Note: the PDK is modified. The flow below ran on ASAP7 with modified .lib files, in which the cells' delays, pin capacitances and power were randomly rescaled. The results are therefore not those of the original ASAP7. The other PDK files (.lef, .gds, wire RC) are unchanged.

[src/rtl/in_service_ctrl_n.sv]
// In-service register with rotating priority, EOI handling, nest depth and protocol-error flag.
// Optional IN_SERVICE_AUTO_EOI_EN adds an auto_eoi input that acknowledges without setting the ISR.

module in_service_ctrl_n_lane (
  input  logic isr_bit,
  input  logic clr_bit,
  input  logic set_bit,
  input  logic eoi_bit,
  output logic nxt_bit,
  output logic eoi_err
);
  // Set wins over a clear of the same level in the same cycle.
  assign nxt_bit = (isr_bit & ~clr_bit) | set_bit;
  assign eoi_err = eoi_bit & ~isr_bit;
endmodule

module in_service_ctrl_n #(
  parameter  int NUM_LEVELS = 8,
  localparam int LEVEL_W    = $clog2(NUM_LEVELS)
) (
  input  logic                  clock,
  input  logic                  reset_n,
  input  logic                  set_priority,
  input  logic [LEVEL_W-1:0]    priority_rotate_in,
  input  logic                  rotate_on_eoi,
  input  logic [NUM_LEVELS-1:0] interrupt,
  input  logic                  start_in_service,
  input  logic [NUM_LEVELS-1:0] end_of_interrupt,
  input  logic                  non_specific_eoi,
`ifdef IN_SERVICE_AUTO_EOI_EN
  input  logic                  auto_eoi,
`endif
  output logic [NUM_LEVELS-1:0] in_service_register,
  output logic [NUM_LEVELS-1:0] highest_level_in_service,
  output logic [LEVEL_W-1:0]    priority_rotate,
  output logic [LEVEL_W:0]      nest_depth,
  output logic                  protocol_error
);

  logic                  auto_en;
  logic [NUM_LEVELS-1:0] isr_nxt, clr, set, eoi_err;
  logic [LEVEL_W-1:0]    hi_idx, lvl, ack_idx, ptr_nxt;
  logic                  hi_found, ack_onehot, ack_ok, dup_err, err_nxt;
  logic [LEVEL_W:0]      depth_nxt;

`ifdef IN_SERVICE_AUTO_EOI_EN
  assign auto_en = auto_eoi;
`else
  assign auto_en = 1'b0;
`endif

  // Scan from lowest to highest priority so the last hit is the highest-priority level.
  always_comb begin
    hi_idx   = '0;
    hi_found = 1'b0;
    lvl      = '0;
    for (int i = NUM_LEVELS-1; i >= 0; i--) begin
      lvl = priority_rotate + LEVEL_W'(i + 1);
      if (in_service_register[lvl]) begin
        hi_idx   = lvl;
        hi_found = 1'b1;
      end
    end
  end

  assign highest_level_in_service = NUM_LEVELS'(hi_found) << hi_idx;

  always_comb begin
    ack_idx = '0;
    for (int i = 0; i < NUM_LEVELS; i++)
      if (interrupt[i]) ack_idx = LEVEL_W'(i);
  end

  assign ack_onehot = (interrupt != '0) && ((interrupt & (interrupt - 1'b1)) == '0);
  assign ack_ok     = start_in_service & ack_onehot;
  assign clr        = end_of_interrupt | (non_specific_eoi ? highest_level_in_service : '0);
  assign set        = (ack_ok & ~auto_en) ? interrupt : '0;

  genvar g;
  generate
    for (g = 0; g < NUM_LEVELS; g++) begin : g_lane
      in_service_ctrl_n_lane u_lane (
        .isr_bit (in_service_register[g]),
        .clr_bit (clr[g]),
        .set_bit (set[g]),
        .eoi_bit (end_of_interrupt[g]),
        .nxt_bit (isr_nxt[g]),
        .eoi_err (eoi_err[g])
      );
    end
  endgenerate

  always_comb begin
    depth_nxt = '0;
    for (int i = 0; i < NUM_LEVELS; i++)
      depth_nxt = depth_nxt + (LEVEL_W+1)'(isr_nxt[i]);
  end

  // A repeated acknowledge is only an error if the level is not also being cleared now.
  assign dup_err = ack_ok && ((in_service_register & interrupt) != '0) && ((clr & interrupt) == '0);

  assign err_nxt = (start_in_service & ~ack_onehot)
                 | dup_err
                 | (non_specific_eoi & ~hi_found)
                 | (|eoi_err);

  always_comb begin
    ptr_nxt = priority_rotate;
    if (non_specific_eoi && rotate_on_eoi && hi_found)
      ptr_nxt = hi_idx;
    else if (auto_en && ack_ok && rotate_on_eoi)
      ptr_nxt = ack_idx;
    else if (set_priority)
      ptr_nxt = priority_rotate_in;
  end

  always_ff @(posedge clock) begin
    if (!reset_n) begin
      in_service_register <= '0;
      priority_rotate     <= LEVEL_W'(NUM_LEVELS-1);
      nest_depth          <= '0;
      protocol_error      <= 1'b0;
    end else begin
      in_service_register <= isr_nxt;
      priority_rotate     <= ptr_nxt;
      nest_depth          <= depth_nxt;
      protocol_error      <= err_nxt;
    end
  end

endmodule

[config.mk]
export PLATFORM = asap7
export DESIGN_NAME = in_service_ctrl_n
export DESIGN_NICKNAME = d
export VERILOG_FILES = /design/src/rtl/in_service_ctrl_n.sv
export SDC_FILE = /design/constraint.sdc
export NUM_CORES = 1
export LEC_CHECK = 0
export ABC_AREA = 1
export BUFFER_PORTS_ARGS = -buffer_cell BUFx2_ASAP7_75t_R
export CAP_MARGIN = 20
export CELL_PAD_IN_SITES_DETAIL_PLACEMENT = 0
export CELL_PAD_IN_SITES_GLOBAL_PLACEMENT = 1
export CORE_MARGIN = 1.2
export CORE_UTILIZATION = 30
export CORNER = TC
export CTS_CLUSTER_SIZE = 24
export DETAILED_ROUTE_END_ITERATION = 6
export GPL_TIMING_DRIVEN = 0
export HOLD_SLACK_MARGIN = 12.0
export PLACE_DENSITY = 0.66
export REMOVE_ABC_BUFFERS = 1
export SLEW_MARGIN = 10
export SYNTH_ARGS = -nofsm -noshare
export SYNTH_HDL_FRONTEND = slang
export SYNTH_SLANG_ARGS = --single-unit
export TC_NLDM_LIB_FILES = /design/modified/asap7sc7p5t_AO_RVT_TT_nldm_211120.lib /design/modified/asap7sc7p5t_INVBUF_RVT_TT_nldm_220122.lib /design/modified/asap7sc7p5t_OA_RVT_TT_nldm_211120.lib /design/modified/asap7sc7p5t_SIMPLE_RVT_TT_nldm_211120.lib /design/modified/asap7sc7p5t_SEQ_RVT_TT_nldm_220123.lib
[constraint.sdc]
# times in ps, capacitances in fF
create_clock -name clock -period 815 [get_ports clock]
set_input_delay 0 -clock clock [delete_from_list [all_inputs] [get_ports clock]]
set_output_delay 0 -clock clock [all_outputs]
set_load 5 [all_outputs]
[asap7_excerpts/config.mk]
# Some lines of asap7/config.mk
# The design's config.mk overrides what is set with ?=.
export DONT_USE_CELLS          = *x1p*_ASAP7* *xp*_ASAP7*
export DONT_USE_CELLS          += SDF* ICG*
export IO_PLACER_H             ?= M4
export IO_PLACER_V             ?= M5
export PLACE_DENSITY ?= 0.60
export MIN_ROUTING_LAYER       ?= M2
export MIN_CLK_ROUTING_LAYER   ?= M4
export MAX_ROUTING_LAYER       ?= M7
[asap7_excerpts/tech.lef]
# Some lines of asap7/lef/asap7_tech_1x_201209.lef
LAYER M2
  TYPE ROUTING ;
  DIRECTION HORIZONTAL ;
  WIDTH 0.018 ;
  PITCH 0.045 0.036 ;
END M2
LAYER M3
  TYPE ROUTING ;
  DIRECTION VERTICAL ;
  PITCH 0.036 ;
  WIDTH 0.018 ;
END M3
LAYER M4
  TYPE ROUTING ;
  DIRECTION HORIZONTAL ;
  PITCH 0.048 ;
  WIDTH 0.024 ;
END M4
LAYER M5
  TYPE ROUTING ;
  DIRECTION VERTICAL ;
  PITCH 0.048 ;
  WIDTH 0.024 ;
END M5
LAYER M6
  TYPE ROUTING ;
  DIRECTION HORIZONTAL ;
  PITCH 0.064 ;
  WIDTH 0.032 ;
END M6
LAYER M7
  TYPE ROUTING ;
  DIRECTION VERTICAL ;
  PITCH 0.064 ;
  WIDTH 0.032 ;
  TYPE ROUTING ;
  DIRECTION VERTICAL ;
END M7
# Some lines of asap7/lef/asap7sc7p5t_28_R_1x_220121a.lef
SITE asap7sc7p5t
  CLASS CORE ;
  SIZE 0.054 BY 0.270 ;
END asap7sc7p5t
[asap7_excerpts/setRC.tcl]
# Some lines of asap7/setRC.tcl
# Resistance in kohm and capacitance in fF, per um of wire. Final timing uses extracted values instead.
set_layer_rc -layer M2 -resistance 4.62311E-02 -capacitance 1.84542E-01
set_layer_rc -layer M3 -resistance 3.63251E-02 -capacitance 1.53955E-01
set_layer_rc -layer M4 -resistance 2.03083E-02 -capacitance 1.89434E-01
set_layer_rc -layer M5 -resistance 1.93005E-02 -capacitance 1.71593E-01
set_layer_rc -layer M6 -resistance 1.18619E-02 -capacitance 1.76146E-01
set_layer_rc -layer M7 -resistance 1.25311E-02 -capacitance 1.47030E-01
set_wire_rc -signal -resistance 3.23151E-02 -capacitance 1.73323E-01
set_wire_rc -clock -resistance 5.13971E-02 -capacitance 1.44549E-01
[asap7_excerpts/modified/cells.lib]
/* modified .lib (not the original values) */
/* An excerpt, not the whole library; the values are the modified ones that the flow read. Cells:
   for some kinds of gate, the type with the most total area after synthesis (run 1). It also covers
   part of the worst setup path after layout (run 1). Delay tables are given for some arcs of that
   path, cut to the rows and columns near its slews and loads. Where several tables fit an arc's
   edges, the slowest sets its delay; tables that set no delay on this path are left out. The other
   tables are samples, cut to their first index points. Units and nominal conditions, the same in
   each file, are given once. Other cells, attributes and tables are omitted. */
/* /design/modified/asap7sc7p5t_AO_RVT_TT_nldm_211120.lib (modified) */
library (asap7sc7p5t_AO_RVT_TT_nldm_211120) {
  delay_model : table_lookup;
  capacitive_load_unit (1,ff);
  leakage_power_unit : "1pW";
  time_unit : "1ps";
  voltage_unit : "1V";
  nom_voltage : 0.7;
  lu_table_template (delay_template_7x7_x1) {
    variable_1 : input_net_transition;
    variable_2 : total_output_net_capacitance;
  }
  power_lut_template (power_template_7x7_x1) {
    variable_1 : input_transition_time;
    variable_2 : total_output_net_capacitance;
  }
  cell (AOI21x1_ASAP7_75t_R) {
    area : 0.11664;
    leakage_power () {
      value : 271.692;
    }
    pin (Y) {
      direction : output;
      function : "(!A1 * !B) + (!A2 * !B)";
      max_capacitance : 23.04;
      timing () {
        related_pin : "B";
        timing_sense : negative_unate;
        timing_type : combinational;
        when : "(A1 * !A2)";
        cell_rise (delay_template_7x7_x1) {
          index_1 ("5, 10");
          index_2 ("0.72, 1.44");
          values ( \
            "6.78223, 8.692", \
            "7.75771, 9.70213" \
          );
        }
      }
      internal_power () {
        related_pin : "B";
        when : "(!A1 * !A2)";
        rise_power (power_template_7x7_x1) {
          index_1 ("5, 10");
          index_2 ("0.36, 0.72, 1.44");
          values ( \
            "0.18517, 0.188051, 0.191567", \
            "0.180976, 0.184559, 0.187801" \
          );
        }
      }
    }
    pin (A1) {
      direction : input;
      capacitance : 1.25715;
      rise_capacitance : 1.24168;
      fall_capacitance : 1.25715;
    }
    pin (A2) {
      direction : input;
      capacitance : 1.08852;
      rise_capacitance : 1.08852;
      fall_capacitance : 1.08759;
    }
    pin (B) {
      direction : input;
      capacitance : 1.28184;
      rise_capacitance : 1.28184;
      fall_capacitance : 1.27961;
    }
  }
}
/* /design/modified/asap7sc7p5t_INVBUF_RVT_TT_nldm_220122.lib (modified) */
library (asap7sc7p5t_INVBUF_RVT_TT_nldm_211120) {
  lu_table_template (delay_template_7x7_x1) {
    variable_1 : input_net_transition;
    variable_2 : total_output_net_capacitance;
  }
  cell (BUFx2_ASAP7_75t_R) {
    area : 0.0729;
    leakage_power () {
      value : 175.99;
    }
    pin (Y) {
      direction : output;
      function : "A";
      max_capacitance : 92.16;
      timing () {
        related_pin : "A";
        timing_sense : positive_unate;
        timing_type : combinational;
        cell_rise (delay_template_7x7_x1) {
          index_1 ("5, 10, 20");
          index_2 ("1.44, 2.88");
          values ( \
            "16.2821, 19.47", \
            "17.9913, 21.1121", \
            "21.0973, 24.2392" \
          );
        }
      }
    }
    pin (A) {
      direction : input;
      capacitance : 0.59305;
      rise_capacitance : 0.59305;
      fall_capacitance : 0.592995;
    }
  }
  cell (INVx1_ASAP7_75t_R) {
    area : 0.04374;
    leakage_power () {
      value : 93.6206;
    }
    pin (Y) {
      direction : output;
      function : "!A";
      max_capacitance : 46.08;
      timing () {
        related_pin : "A";
        timing_sense : negative_unate;
        timing_type : combinational;
        cell_rise (delay_template_7x7_x1) {
          index_1 ("20, 40");
          index_2 ("1.44, 2.88, 5.76");
          values ( \
            "9.31385, 12.9104, 19.7991", \
            "12.6261, 17.224, 24.3768" \
          );
        }
      }
    }
    pin (A) {
      direction : input;
      capacitance : 0.700519;
      rise_capacitance : 0.700519;
      fall_capacitance : 0.700201;
    }
  }
}
/* /design/modified/asap7sc7p5t_OA_RVT_TT_nldm_211120.lib (modified) */
library (asap7sc7p5t_OA_RVT_TT_nldm_211120) {
  lu_table_template (delay_template_7x7_x1) {
    variable_1 : input_net_transition;
    variable_2 : total_output_net_capacitance;
  }
  cell (OAI21x1_ASAP7_75t_R) {
    area : 0.11664;
    leakage_power () {
      value : 242.347;
    }
    pin (Y) {
      direction : output;
      function : "(!A1 * !A2) + (!B)";
      max_capacitance : 46.08;
      timing () {
        related_pin : "B";
        timing_sense : negative_unate;
        timing_type : combinational;
        when : "(!A1 * A2)";
        cell_fall (delay_template_7x7_x1) {
          index_1 ("40, 80, 160");
          index_2 ("2.88, 5.76, 11.52, 23.04");
          values ( \
            "20.8019, 28.5391, 42.1457, 69.0409", \
            "27.3754, 37.5028, 53.2096, 80.4069", \
            "35.7827, 49.4504, 70.719, 102.906" \
          );
        }
      }
    }
    pin (A1) {
      direction : input;
      capacitance : 1.0679;
      rise_capacitance : 1.0679;
      fall_capacitance : 1.05317;
    }
    pin (A2) {
      direction : input;
      capacitance : 0.914397;
      rise_capacitance : 0.914397;
      fall_capacitance : 0.914325;
    }
    pin (B) {
      direction : input;
      capacitance : 1.20066;
      rise_capacitance : 1.19861;
      fall_capacitance : 1.20066;
    }
  }
}
/* /design/modified/asap7sc7p5t_SIMPLE_RVT_TT_nldm_211120.lib (modified) */
library (asap7sc7p5t_SIMPLE_RVT_TT_nldm_211120) {
  lu_table_template (delay_template_7x7_x1) {
    variable_1 : input_net_transition;
    variable_2 : total_output_net_capacitance;
  }
  power_lut_template (power_template_7x7_x1) {
    variable_1 : input_transition_time;
    variable_2 : total_output_net_capacitance;
  }
  cell (AND2x4_ASAP7_75t_R) {
    area : 0.1458;
    pin (Y) {
      direction : output;
      function : "(A * B)";
      max_capacitance : 184.32;
      timing () {
        related_pin : "B";
        timing_sense : positive_unate;
        timing_type : combinational;
        cell_rise (delay_template_7x7_x1) {
          index_1 ("20, 40");
          index_2 ("2.88, 5.76");
          values ( \
            "25.0135, 28.8346", \
            "30.2517, 34.1684" \
          );
        }
      }
    }
    pin (A) {
      direction : input;
      capacitance : 1.14556;
      rise_capacitance : 1.14556;
      fall_capacitance : 1.12016;
    }
    pin (B) {
      direction : input;
      capacitance : 1.10479;
      rise_capacitance : 1.1037;
      fall_capacitance : 1.10479;
    }
  }
  cell (AND3x1_ASAP7_75t_R) {
    area : 0.08748;
    leakage_power () {
      value : 165.246;
    }
    pin (Y) {
      direction : output;
      function : "(A * B * C)";
      max_capacitance : 46.08;
    }
    pin (A) {
      direction : input;
      capacitance : 0.660526;
      rise_capacitance : 0.659794;
      fall_capacitance : 0.660526;
    }
    pin (B) {
      direction : input;
      capacitance : 0.619377;
      rise_capacitance : 0.619377;
      fall_capacitance : 0.606033;
    }
    pin (C) {
      direction : input;
      capacitance : 0.618565;
      rise_capacitance : 0.618565;
      fall_capacitance : 0.60399;
    }
  }
  cell (FAx1_ASAP7_75t_R) {
    area : 0.20412;
    leakage_power () {
      value : 335.259;
    }
    pin (CON) {
      direction : output;
      function : "(!A * !B) + (!A * !CI) + (!B * !CI)";
      max_capacitance : 46.08;
      timing () {
        related_pin : "CI";
        timing_sense : negative_unate;
        timing_type : combinational;
        when : "(!A * B)";
        cell_rise (delay_template_7x7_x1) {
          index_1 ("5, 10, 20");
          index_2 ("0.72, 1.44");
          values ( \
            "18.1586, 23.8716", \
            "19.6709, 25.36", \
            "22.6285, 28.4031" \
          );
        }
      }
    }
    pin (SN) {
      direction : output;
      function : "(A * B * !CI) + (A * !B * CI) + (!A * B * CI) + (!A * !B * !CI)";
      max_capacitance : 46.08;
    }
    pin (A) {
      direction : input;
      capacitance : 2.66736;
      rise_capacitance : 2.662;
      fall_capacitance : 2.66736;
    }
    pin (B) {
      direction : input;
      capacitance : 2.9152;
      rise_capacitance : 2.91396;
      fall_capacitance : 2.9152;
    }
    pin (CI) {
      direction : input;
      capacitance : 2.18191;
      rise_capacitance : 2.17876;
      fall_capacitance : 2.18191;
    }
  }
  cell (NAND2x1_ASAP7_75t_R) {
    area : 0.08748;
    leakage_power () {
      value : 104.921;
    }
    pin (Y) {
      direction : output;
      function : "(!A) + (!B)";
      max_capacitance : 46.08;
      timing () {
        related_pin : "B";
        timing_sense : negative_unate;
        timing_type : combinational;
        cell_rise (delay_template_7x7_x1) {
          index_1 ("10, 20, 40");
          index_2 ("2.88, 5.76");
          values ( \
            "18.8519, 30.2863", \
            "22.425, 33.8089", \
            "29.5873, 41.398" \
          );
        }
      }
    }
    pin (A) {
      direction : input;
      capacitance : 1.14861;
      rise_capacitance : 1.14861;
      fall_capacitance : 1.10661;
    }
    pin (B) {
      direction : input;
      capacitance : 1.14878;
      rise_capacitance : 1.14706;
      fall_capacitance : 1.14878;
    }
  }
  cell (NOR2x1_ASAP7_75t_R) {
    area : 0.08748;
    leakage_power () {
      value : 120.632;
    }
    pin (Y) {
      direction : output;
      function : "(!A * !B)";
      max_capacitance : 46.08;
      timing () {
        related_pin : "B";
        timing_sense : negative_unate;
        timing_type : combinational;
        cell_rise (delay_template_7x7_x1) {
          index_1 ("40, 80");
          index_2 ("0.72, 1.44, 2.88");
          values ( \
            "12.854, 16.7394, 22.8457", \
            "16.3182, 21.6136, 29.7667" \
          );
        }
      }
      internal_power () {
        related_pin : "B";
        rise_power (power_template_7x7_x1) {
          index_1 ("5, 10, 20");
          index_2 ("0.72, 1.44, 2.88");
          values ( \
            "0.218958, 0.223249, 0.226332", \
            "0.212016, 0.218619, 0.220451", \
            "0.20725, 0.210768, 0.214677" \
          );
        }
      }
    }
    pin (A) {
      direction : input;
      capacitance : 1.28174;
      rise_capacitance : 1.23359;
      fall_capacitance : 1.28174;
    }
    pin (B) {
      direction : input;
      capacitance : 1.30199;
      rise_capacitance : 1.30199;
      fall_capacitance : 1.29883;
    }
  }
  cell (OR4x1_ASAP7_75t_R) {
    area : 0.10206;
    leakage_power () {
      value : 95.0448;
    }
    pin (Y) {
      direction : output;
      function : "(A) + (B) + (C) + (D)";
      max_capacitance : 46.08;
      timing () {
        related_pin : "A";
        timing_sense : positive_unate;
        timing_type : combinational;
        cell_rise (delay_template_7x7_x1) {
          index_1 ("5, 10");
          index_2 ("0.72, 1.44, 2.88");
          values ( \
            "13.6315, 16.7278, 22.6091", \
            "15.3433, 18.425, 24.3117" \
          );
        }
      }
    }
    pin (A) {
      direction : input;
      capacitance : 0.71541;
      rise_capacitance : 0.71541;
      fall_capacitance : 0.710998;
    }
    pin (B) {
      direction : input;
      capacitance : 0.662226;
      rise_capacitance : 0.649289;
      fall_capacitance : 0.662226;
    }
    pin (C) {
      direction : input;
      capacitance : 0.657332;
      rise_capacitance : 0.644435;
      fall_capacitance : 0.657332;
    }
    pin (D) {
      direction : input;
      capacitance : 0.680678;
      rise_capacitance : 0.66575;
      fall_capacitance : 0.680678;
    }
  }
  cell (XNOR2x2_ASAP7_75t_R) {
    area : 0.16038;
    pin (Y) {
      direction : output;
      function : "(A * B) + (!A * !B)";
      max_capacitance : 92.16;
      timing () {
        related_pin : "A";
        timing_sense : negative_unate;
        timing_type : combinational;
        when : "!B";
        cell_fall (delay_template_7x7_x1) {
          index_1 ("80, 160, 320");
          index_2 ("5.76, 11.52");
          values ( \
            "53.328, 62.5603", \
            "61.5339, 70.774", \
            "72.785, 82.0541" \
          );
        }
      }
    }
    pin (A) {
      direction : input;
      capacitance : 1.00183;
      rise_capacitance : 0.997445;
      fall_capacitance : 1.00183;
    }
    pin (B) {
      direction : input;
      capacitance : 0.968558;
      rise_capacitance : 0.968558;
      fall_capacitance : 0.860843;
    }
  }
  cell (XOR2x2_ASAP7_75t_R) {
    area : 0.16038;
    leakage_power () {
      value : 399.623;
    }
    pin (Y) {
      direction : output;
      function : "(A * !B) + (!A * B)";
      max_capacitance : 92.16;
    }
    pin (A) {
      direction : input;
      capacitance : 0.948462;
      rise_capacitance : 0.864321;
      fall_capacitance : 0.948462;
    }
    pin (B) {
      direction : input;
      capacitance : 1.00119;
      rise_capacitance : 1.00119;
      fall_capacitance : 0.993267;
    }
  }
}
/* /design/modified/asap7sc7p5t_SEQ_RVT_TT_nldm_220123.lib (modified) */
library (asap7sc7p5t_SEQ_RVT_TT_nldm_220123) {
  lu_table_template (delay_template_7x7) {
    variable_1 : input_net_transition;
    variable_2 : total_output_net_capacitance;
  }
  power_lut_template (passive_power_template_7x1) {
    variable_1 : input_transition_time;
  }
  cell (DFFHQNx1_ASAP7_75t_R) {
    area : 0.2916;
    leakage_power () {
      value : 362.984;
    }
    pin (QN) {
      direction : output;
      function : "IQN";
      max_capacitance : 46.08;
      timing () {
        related_pin : "CLK";
        timing_sense : non_unate;
        timing_type : rising_edge;
        cell_rise (delay_template_7x7) {
          index_1 ("20, 40");
          index_2 ("23.04, 46.08");
          values ( \
            "131.079, 211.87", \
            "135.887, 216.681" \
          );
        }
      }
    }
    pin (CLK) {
      direction : input;
      capacitance : 0.693115;
      rise_capacitance : 0.692722;
      fall_capacitance : 0.693115;
      internal_power () {
        when : "(!D * !QN)";
        fall_power (passive_power_template_7x1) {
          index_1 ("5, 10");
          values ( \
            "0.516453, 0.513365" \
          );
        }
      }
    }
    pin (D) {
      direction : input;
      capacitance : 0.81588;
      rise_capacitance : 0.81588;
      fall_capacitance : 0.811331;
    }
    ff (IQN,IQNN) {
      clocked_on : "CLK";
      next_state : "!D";
    }
  }
}
The following results are with the modified .lib, not the original.
# ---- The excerpt's cells in the synthesized netlist (run 1)
# cell n area_um2
set synth_cells_by_type {}
lappend synth_cells_by_type {DFFHQNx1 16 4.666}
lappend synth_cells_by_type {AOI21x1 39 4.549}
lappend synth_cells_by_type {NOR2x1 42 3.674}
lappend synth_cells_by_type {INVx1 72 3.149}
lappend synth_cells_by_type {OAI21x1 27 3.149}
lappend synth_cells_by_type {NAND2x1 19 1.662}
lappend synth_cells_by_type {XOR2x2 6 0.962}
lappend synth_cells_by_type {FAx1 4 0.816}
lappend synth_cells_by_type {BUFx2 10 0.729}
lappend synth_cells_by_type {AND3x1 7 0.612}
lappend synth_cells_by_type {XNOR2x2 1 0.160}
lappend synth_cells_by_type {AND2x4 1 0.146}
lappend synth_cells_by_type {OR4x1 1 0.102}
lappend synth_cells_by_type {{other types (24)} 82 10.002}
lappend synth_cells_by_type {{all cells} 327 34.380}

# ---- Slew, load and delay along the final worst setup path (run 1)
# Extracted parasitics: loads include the wires, and delays are computed at the effective capacitance, not at the whole load.
dict set report layout_launch {
  path_kind {register to register}
  launch_clk_at_ps 49.7
}
# cell arc edges input_wire_delay_ps in_slew_ps output_load_fF arc_delay_ps out_arrival_ps
set layout_arcs {}
lappend layout_arcs {DFFHQNx1 {CLK to QN} {rise to rise} 0.0 22.2 25.43 138.0 187.7}
lappend layout_arcs {XNOR2x2 {A to Y} {rise to fall} 3.3 214.6 6.55 66.4 257.3}
lappend layout_arcs {OAI21x1 {B to Y} {fall to rise} 0.5 29.5 2.37 14.1 272.0}
lappend layout_arcs {AND2x4 {B to Y} {rise to rise} 0.2 29.1 3.32 27.9 300.1}
lappend layout_arcs {NOR2x2 {B to Y} {rise to fall} 0.3 13.9 4.35 12.5 312.9}
lappend layout_arcs {NOR2x2 {B to Y} {fall to rise} 0.4 18.7 4.19 14.8 328.1}
lappend layout_arcs {INVx3 {A to Y} {rise to fall} 0.4 20.3 7.77 10.3 338.8}
lappend layout_arcs {NAND2x1 {B to Y} {fall to rise} 0.5 14.0 4.93 28.1 367.4}
lappend layout_arcs {OAI21x1 {B to Y} {rise to fall} 0.1 52.5 8.43 37.5 405.1}
lappend layout_arcs {NOR2x1 {B to Y} {fall to rise} 1.2 54.0 1.92 20.7 426.9}
lappend layout_arcs {AO31x2 {A1 to Y} {rise to rise} 0.1 26.0 2.40 18.9 446.0}
lappend layout_arcs {INVx1 {A to Y} {rise to fall} 0.4 11.7 1.28 6.1 452.5}
lappend layout_arcs {{(+4 left out)} - - - - - - -}
lappend layout_arcs {INVx1 {A to Y} {fall to rise} 0.1 33.6 2.30 14.0 543.2}
lappend layout_arcs {FAx1 {CI to CON} {rise to fall} 0.2 17.5 2.25 26.5 570.0}
lappend layout_arcs {FAx1 {CON to SN} {fall to rise} 0.0 41.1 0.77 21.8 591.8}
lappend layout_arcs {INVx1 {A to Y} {rise to fall} 0.1 35.7 2.23 12.4 604.3}
lappend layout_arcs {FAx1 {CI to CON} {fall to rise} 0.1 14.4 0.77 21.4 625.7}
lappend layout_arcs {INVx1 {A to Y} {rise to fall} 0.0 34.2 2.73 13.4 639.2}
lappend layout_arcs {FAx1 {A to SN} {fall to fall} 0.2 16.0 2.52 72.9 712.2}
lappend layout_arcs {NOR3x1 {B to Y} {fall to rise} 0.3 76.5 4.57 35.2 747.7}
lappend layout_arcs {OAI21x1 {A2 to Y} {rise to fall} 0.2 47.8 0.89 12.9 760.8}
lappend layout_arcs {BUFx2 {A to Y} {fall to fall} 0.1 13.7 1.51 20.5 781.4}
lappend layout_arcs {AOI21x1 {B to Y} {fall to rise} 0.2 9.5 0.81 7.9 789.5}
lappend layout_arcs {BUFx2 {A to Y} {rise to rise} 0.1 13.1 0.91 17.8 807.3}
dict set report layout_path_end {
  arrival_time_ps 807.4
  required_time_ps 855.9
  setup_slack_ps 48.5
}

The following results are with the modified .lib, not the original.
==> flow_metrics.py, run 1 <==
metrics = {
    "cts": {
        "clkTransAtPathRegs_ps": 22,
        "clock_sinks": 16,
        "post-cts-setup-buffer-count": 0,
        "cts_buffers": 3,
        "clock_latency_ps": 50,
        "cts_tree": "built",
        "clk_path_buf_depth": 2,
        "htreeDepth": 1,
        "root_buffer": "BUFx4",
    },
    "route": {
        "drc": 0,
        "via_count": 3015,
        "final_antenna_net_count": 0,
        "drt-initial-drc-count": 55,
        "routed_wl_um": 899,
        "avgRoutedWirePerCell_um": 1.805,
        "avgViaCountPerCell": 6.054,
        "dr.pass1.iters": 2,
    },
    "global_routing": {
        "grt_pass1_wl_um": 1447,
        "grt_pass1_vias": 2991,
        "overflow": 0,
        "grt_max_degree": 20,
        "track_usage_pct": 6.572,
    },
    "setup_path": {
        "slowest_stage": "DFFHQNx1",
        "crit_type": "reg -> reg",
        "ff2ff_path_depth": 25,
        "path_max_fanout": 19,
        "cp.required_ps": 856,
        "cpLargestDelayFamily": "adder cells",
        "cp-end-kind": "register",
        "critical_path_depth": 25,
        "critPathBufInv": 8,
        "worstPathArrival_ps": 807,
        "startpoint_type": "register",
        "cpPeakStageDelay_ps": 138,
        "cp_common_cell": "INVx1",
    },
    "yosys": {
        "syn-instance-count": 327,
        "yosysWarnings": 1,
        "synth_most_common_cell": "INVx1",
        "ys_ff_latch": 16,
        "synth_top_area_cell": "DFFHQNx1",
        "ys_top_cells_by_area": "DFFHQNx1 (14%), AOI21x1 (13%), NOR2x1 (11%), INVx1 (9.2%), OAI21x1 (9.2%)",
        "yosysSeqAreaShare_pct": 13.57,
        "synth_top_area_share_pct": 13.57,
        "synth.cell_area_um2": 34.38,
        "ys_top_cells_by_count": "INVx1 (72), NOR2x1 (42), AOI21x1 (39)",
        "syn_area_per_cell_um2": 0.1051,
        "synth_cell_types": 37,
        "synthArstFlopShare_pct": 0,
        "synth-main-ff-cell": "DFFHQNx1",
    },
    "timing": {
        "rsz0062_at_grt": "false",
        "period_minus_slack_ps": 766.5,
        "fin_setup_tns_ps": 0,
        "fin_skew_ps": 2.438,
        "drv_slew": 0,
        "finalCritPeriodShare_pct": 94.04,
        "relSlewSlack_pct": 32.88,
        "worst_slew_pin_slew_ps": 214.8,
        "fmax_mhz": 1305,
        "finalHoldViolCount": 0,
        "finalSetupViolations": 0,
        "postLayoutSetupSlackWorst_ps": 48.55,
    },
    "placement": {
        "placed_area_um2": 38.72,
        "port_buffers": 48,
        "place_ws_ps": 61.02,
        "place_congestion": 0.5447,
        "dp_hpwl_um": 735.9,
    },
    "finish": {
        "post-route-util_pct": 38.54,
        "drive_gt1_share_pct": 35.95,
        "syn2layout_area_growth_pct": 25.57,
        "final_area_um2": 43.17,
        "n_antenna_cell": 0,
        "nNetsFinal": 450,
    },
    "flow_run": {
        "drv_cap": 0,
    },
    "power": {
        "finalPower_mw": 0.06438,
        "total_leakage_power_nw": 69.52,
        "irDropWorstVdd_mv": 0.5420,
        "power_density_nw_per_um2": 1491,
    },
    "outcome": {
        "status": "finished, final reports clean",
    },
    "die": {
        "start_util_pct": 30.69,
        "die_height_um": 13.11,
        "core_area_um2": 112.0,
        "num_rows": 39,
        "die-area_um2": 171.7,
        "io_pins": 49,
        "die_w_um": 13.11,
    },
    "min_path": {
        "hp-class": "in -> reg",
        "hold_depth": 6,
    },
}
==> routing by layer <==
layer | global-route usage, % | wire length (um) | share of wire (%)
M3 | 13.32 | 426 | 47
M7 | 0 | 0 | 0
M2 | 16.02 | 380 | 42
M4 | 1.699 | 68 | 7.6
M6 | 0 | 0 | 0
M5 | 0.7051 | 23 | 2.6
==> repair_timing <==
action | CTS | global route
resized for setup | 0 | 0
hold endpoints to repair | 16 | 0
hold buffers | 56 | 0
==> worst reg2reg max path, stage delays in order, from the launching register on <==
cell      delay [ps]
DFFHQNx1         138
XNOR2x2           70
OAI21x1           15
AND2x4            28
NOR2x2            13
NOR2x2            15
INVx3             11
NAND2x1           29
OAI21x1           38
NOR2x1            22
AO31x2            19
INVx1              7
AOI22x1           12
INVx1             11
FAx1              54
INVx1             14
FAx1              49
INVx1             12
FAx1              21
INVx1             13
FAx1              73
NOR3x1            35
OAI21x1           13
BUFx2             21
AOI21x1            8
BUFx2             18
==> where the power goes <==
part | switching, mW | internal [mW] | total (mW) | leakage, nW
Clock | 0.00994 | 0.00715 | 0.0171 | 0.556
Combinational | 0.0149 | 0.00884 | 0.0238 | 63.4
Sequential | 0.00230 | 0.0212 | 0.0235 | 5.57
==> flip-flops by register name, indices dropped and copies added (netlist names) <==
| register | flops |
|---|---|
| priority_rotate | 3 |
| protocol_error | 1 |
| in_service_register | 8 |
| nest_depth | 4 |
==> final timing paths <==
kind,start,end,slack (ps)
worst max register to register,priority_rotate[0],nest_depth[2],49
worst min register to register,in_service_register[2],in_service_register[2],100
worst min-delay path,priority_rotate_in[1],priority_rotate[1],14
worst max-delay path,priority_rotate[0],nest_depth[2],49
==> metrics by stage <==
stage / hold WS, ps / cells
after CTS: 13.61 / 498
after global placement: 26.66 / 438
after detailed placement: 26.25 / 438
after global routing: 15.04 / 498
after floorplan: -0.9952 / 312
final: 14.04 / 498
==> area by class of cell <==
class                   count  area, um^2
fillers                   637       68.85
clock inverters             1     0.05832
clock buffers               3      0.3062
multi-input cells         218       24.77
inverters                  78       3.514
well taps                  78       2.274
repair buffers            104       7.582
flip-flops and latches     16       4.666
==> cells in the final DEF (no fill, tap or decap), drive strengths merged <==
cell type,synthesis,routed
OA21,12,12
NOR2,47,47
XNOR2,1,1
AO221,2,2
FA,4,4
AND3,9,9
OAI21,27,27
NAND3,2,2
INV,78,79
AO21,13,13
AO31,2,2
AOI22,10,10
NOR3,1,1
AO22,2,2
NAND2,20,20
OR4,1,1
DFFHQN,16,16
AND2,6,6
OA211,1,1
OR3,1,1
BUF,15,107
XOR2,6,6
AOI21,39,39
AND5,1,1
AOI211,9,9
AO32,1,1
OR2,1,1
==> cell families after synthesis <==
| group | synth area share (%) |
|---|---|
| buffers and inverters | 14.38 |
| and+or+nand+nor | 24.68 |
| adders and majority gates | 2.375 |
| DFF | 13.57 |
| AOI/OAI and AO/OA | 41.73 |
| xor gates and xnor gates | 3.265 |
(Power assumes the default switching activity.)
==> run 2: changes to the inputs <==
--- a/config.mk
+++ b/config.mk
@@ -11,13 +11,13 @@
 export CELL_PAD_IN_SITES_DETAIL_PLACEMENT = 0
 export CELL_PAD_IN_SITES_GLOBAL_PLACEMENT = 1
 export CORE_MARGIN = 1.2
-export CORE_UTILIZATION = 30
+export CORE_UTILIZATION = 35
 export CORNER = TC
 export CTS_CLUSTER_SIZE = 24
 export DETAILED_ROUTE_END_ITERATION = 6
 export GPL_TIMING_DRIVEN = 0
 export HOLD_SLACK_MARGIN = 12.0
-export PLACE_DENSITY = 0.66
+export PLACE_DENSITY = 0.74
 export REMOVE_ABC_BUFFERS = 1
 export SLEW_MARGIN = 10
 export SYNTH_ARGS = -nofsm -noshare
The following results are with the modified .lib, not the original.
==> run 2 against run 1 <==
- clock skew up 3.4 ps
- worst hold slack worse by 0.74 ps
- cell count decreased by 1.4%
- core utilization grew 6.3 points
- first-iteration DRC count down 38%
- total power fell by 4.0%
- critical endpoint unchanged
- non-clock buffer count fell by 1
- critical path depth stayed put
- sequential share of layout area up 0.085 points
- clock power is 13% lower
- clock-buffer cell count is the same
==> flow_metrics.py, run 2 (synthesis gave the netlist of run 1 again) <==
metrics = {
    "power": {
        "power_density_nw_per_um2": 1442,
        "cellInternalPower_mw": 0.03414,
        "p_sw_mw": 0.02759,
        "clock_power_share_pct": 23.9,
        "p_seq_share_pct": 38.0,
        "irDropWorstVdd_mv": 0.5234,
        "total_leakage_power_nw": 69.26,
        "switching_share_pct": 44.64,
        "pwr-share-comb_pct": 38.1,
    },
    "setup_path": {
        "cp.required_ps": 854,
        "critPathBufInv": 8,
        "cpPeakStageDelay_ps": 142,
        "cp-end-kind": "register",
        "cpLargestDelayFamily": "adder cells",
        "reg2reg_from": "priority_rotate[0]",
        "critical_path_depth": 25,
        "ff2ff_path_depth": 25,
        "crit_type": "reg -> reg",
        "reg2reg_slack_ps": 52,
        "timing.rr.end": "nest_depth[2]",
        "slowest_stage": "DFFHQNx1",
        "cp_common_cell": "INVx1",
        "path_max_fanout": 19,
        "worstPathArrival_ps": 802,
        "startpoint_type": "register",
    },
    "placement": {
        "port_buffers": 48,
        "place_congestion": 0.5955,
        "dp_hpwl_um": 697.8,
        "dp_cells": 432,
        "placed_area_um2": 38.55,
    },
    "die": {
        "die_w_um": 12.31,
        "num_rows": 36,
        "start_util_pct": 35.99,
        "io_pins": 49,
        "core_area_um2": 95.53,
        "die-area_um2": 151.5,
        "die_height_um": 12.31,
    },
    "finish": {
        "drive_gt1_share_pct": 35.80,
        "nNetsFinal": 449,
        "reg.largest.list": "in_service_register: 8 flops, nest_depth: 4 flops, priority_rotate: 3 flops",
        "final_common_cell": "BUFx2",
        "stdcell_count": 491,
        "final_area_um2": 42.84,
        "largest_reg_flops": 8,
        "n_antenna_cell": 0,
        "final_cell_mix": "BUFx2 (106), INVx1 (72), NOR2x1 (42), AOI21x1 (39), OAI21x1 (27)",
        "regMostFlops": "in_service_register",
        "syn2layout_area_growth_pct": 24.60,
    },
    "outcome": {
        "status": "finished, final reports clean",
    },
    "global_routing": {
        "grt_max_degree": 20,
        "track_usage_pct": 7.087,
        "grt_pass1_vias": 2952,
        "overflow": 0,
        "grt_pass1_wl_um": 1395,
    },
    "cts": {
        "cts_tree": "built",
        "clk_path_buf_depth": 2,
        "clock_sinks": 16,
        "htreeDepth": 1,
        "clock_latency_ps": 48,
        "cts_buffers": 3,
        "root_buffer": "BUFx2",
        "clkTransAtPathRegs_ps": 36,
        "post-cts-setup-buffer-count": 0,
    },
    "route": {
        "avgRoutedWirePerCell_um": 1.758,
        "drt-initial-drc-count": 34,
        "routed_wl_um": 863,
        "final_antenna_net_count": 0,
        "avgViaCountPerCell": 6.263,
        "dr.pass1.iters": 4,
        "via_count": 3075,
        "drc": 0,
    },
    "timing": {
        "fin_skew_ps": 5.837,
        "fmax_mhz": 1311,
        "finalSetupViolations": 0,
        "finalHoldViolCount": 0,
        "finalCritPeriodShare_pct": 93.59,
        "rsz0062_at_grt": "false",
        "drv_slew": 0,
        "fin_hold_ws_ps": 13.30,
        "period_minus_slack_ps": 762.8,
        "worst_slew_pin_slew_ps": 219.6,
        "relSlewSlack_pct": 31.39,
        "fin_setup_tns_ps": 0,
    },
    "min_path": {
        "hp-start": "rotate_on_eoi",
        "hold_depth": 5,
        "hp-class": "in -> reg",
        "hold_end": "priority_rotate[1]",
    },
    "flow_run": {
        "drv_cap": 0,
    },
}
[run 2: cell types whose count changed in the layout (fill, tap and decap cells not counted), sizes merged]
cell and delta:
BUF -1
[run 2: per-stage QoR]
stage | setup slack [ps] | util (%) | power, mW
floorplan | 114.1 | - | 0.03790
global placement | 70.36 | 40.35 | 0.04432
detailed placement | 69.22 | 40.35 | 0.04444
CTS | 54.26 | 44.84 | 0.06174
global route | 23.21 | 44.84 | 0.06368
finish | 52.23 | 44.84 | 0.06179
[run 2: timing repair]
action,in CTS,in global routing
gates resized for setup,0,0
hold endpoints to repair,16,0
hold buffers,55,0
[run 2: worst max-delay path by stage]
stage | start | to | slack, ps
2_1_floorplan | priority_rotate[0] | nest_depth[3] | 114
3_3_place_gp | priority_rotate[0] | nest_depth[3] | 70
3_5_place_dp | priority_rotate[0] | nest_depth[3] | 69
4_1_cts | priority_rotate[0] | nest_depth[2] | 54
5_1_grt | priority_rotate[0] | nest_depth[2] | 23
6_report | priority_rotate[0] | nest_depth[2] | 52
[run 2: metal layers]
| metal | wire length (um) | vias to the layer above | global-route usage, % |
|---|---|---|---|
| M1 | - | 1229 | - |
| M2 | 351 | 1616 | 17.72 |
| M3 | 396 | 189 | 13.60 |
| M4 | 84 | 41 | 1.589 |
| M5 | 31 | 0 | 1.393 |
| M6 | 0 | 0 | 0 |
| M7 | 0 | - | 0 |
[run 2: worst reg2reg max path, stage by stage, from the launching register on]
cell and delay, ps:
DFFHQNx1 142, XNOR2x2 73, OAI21x1 15, AND2x4 28, NOR2x2 13, NOR2x2 15
INVx3 10, NAND2x1 28, OAI21x1 37, NOR2x1 23, AO31x2 19, INVx1 6
AOI22x1 12, INVx1 11, FAx1 52, INVx1 13, FAx1 48, INVx1 12
FAx1 21, INVx1 13, FAx1 71, NOR3x1 35, OAI21x1 13, BUFx2 20
AOI21x1 8, BUFx2 18
[run 2: cell type report]
cell class,instances,area [um^2]
sequential,16,4.666
tap,72,2.100
clock buffer,3,0.2187
multi-input combinational,218,24.77
inverter,78,3.514
fill,522,52.69
timing repair buffer,103,7.509
clock inverter,1,0.05832
[run 2: power by group through the flow]
| stage | sequential, mW | clock [mW] | combinational [mW] |
|---|---|---|---|
| floorplan | 0.0241 | 0 | 0.0138 |
| global placement | 0.0244 | 0 | 0.0199 |
| detailed placement | 0.0244 | 0 | 0.0200 |
| CTS | 0.0235 | 0.0148 | 0.0234 |
| global route | 0.0236 | 0.0156 | 0.0245 |
| finish | 0.0235 | 0.0148 | 0.0236 |
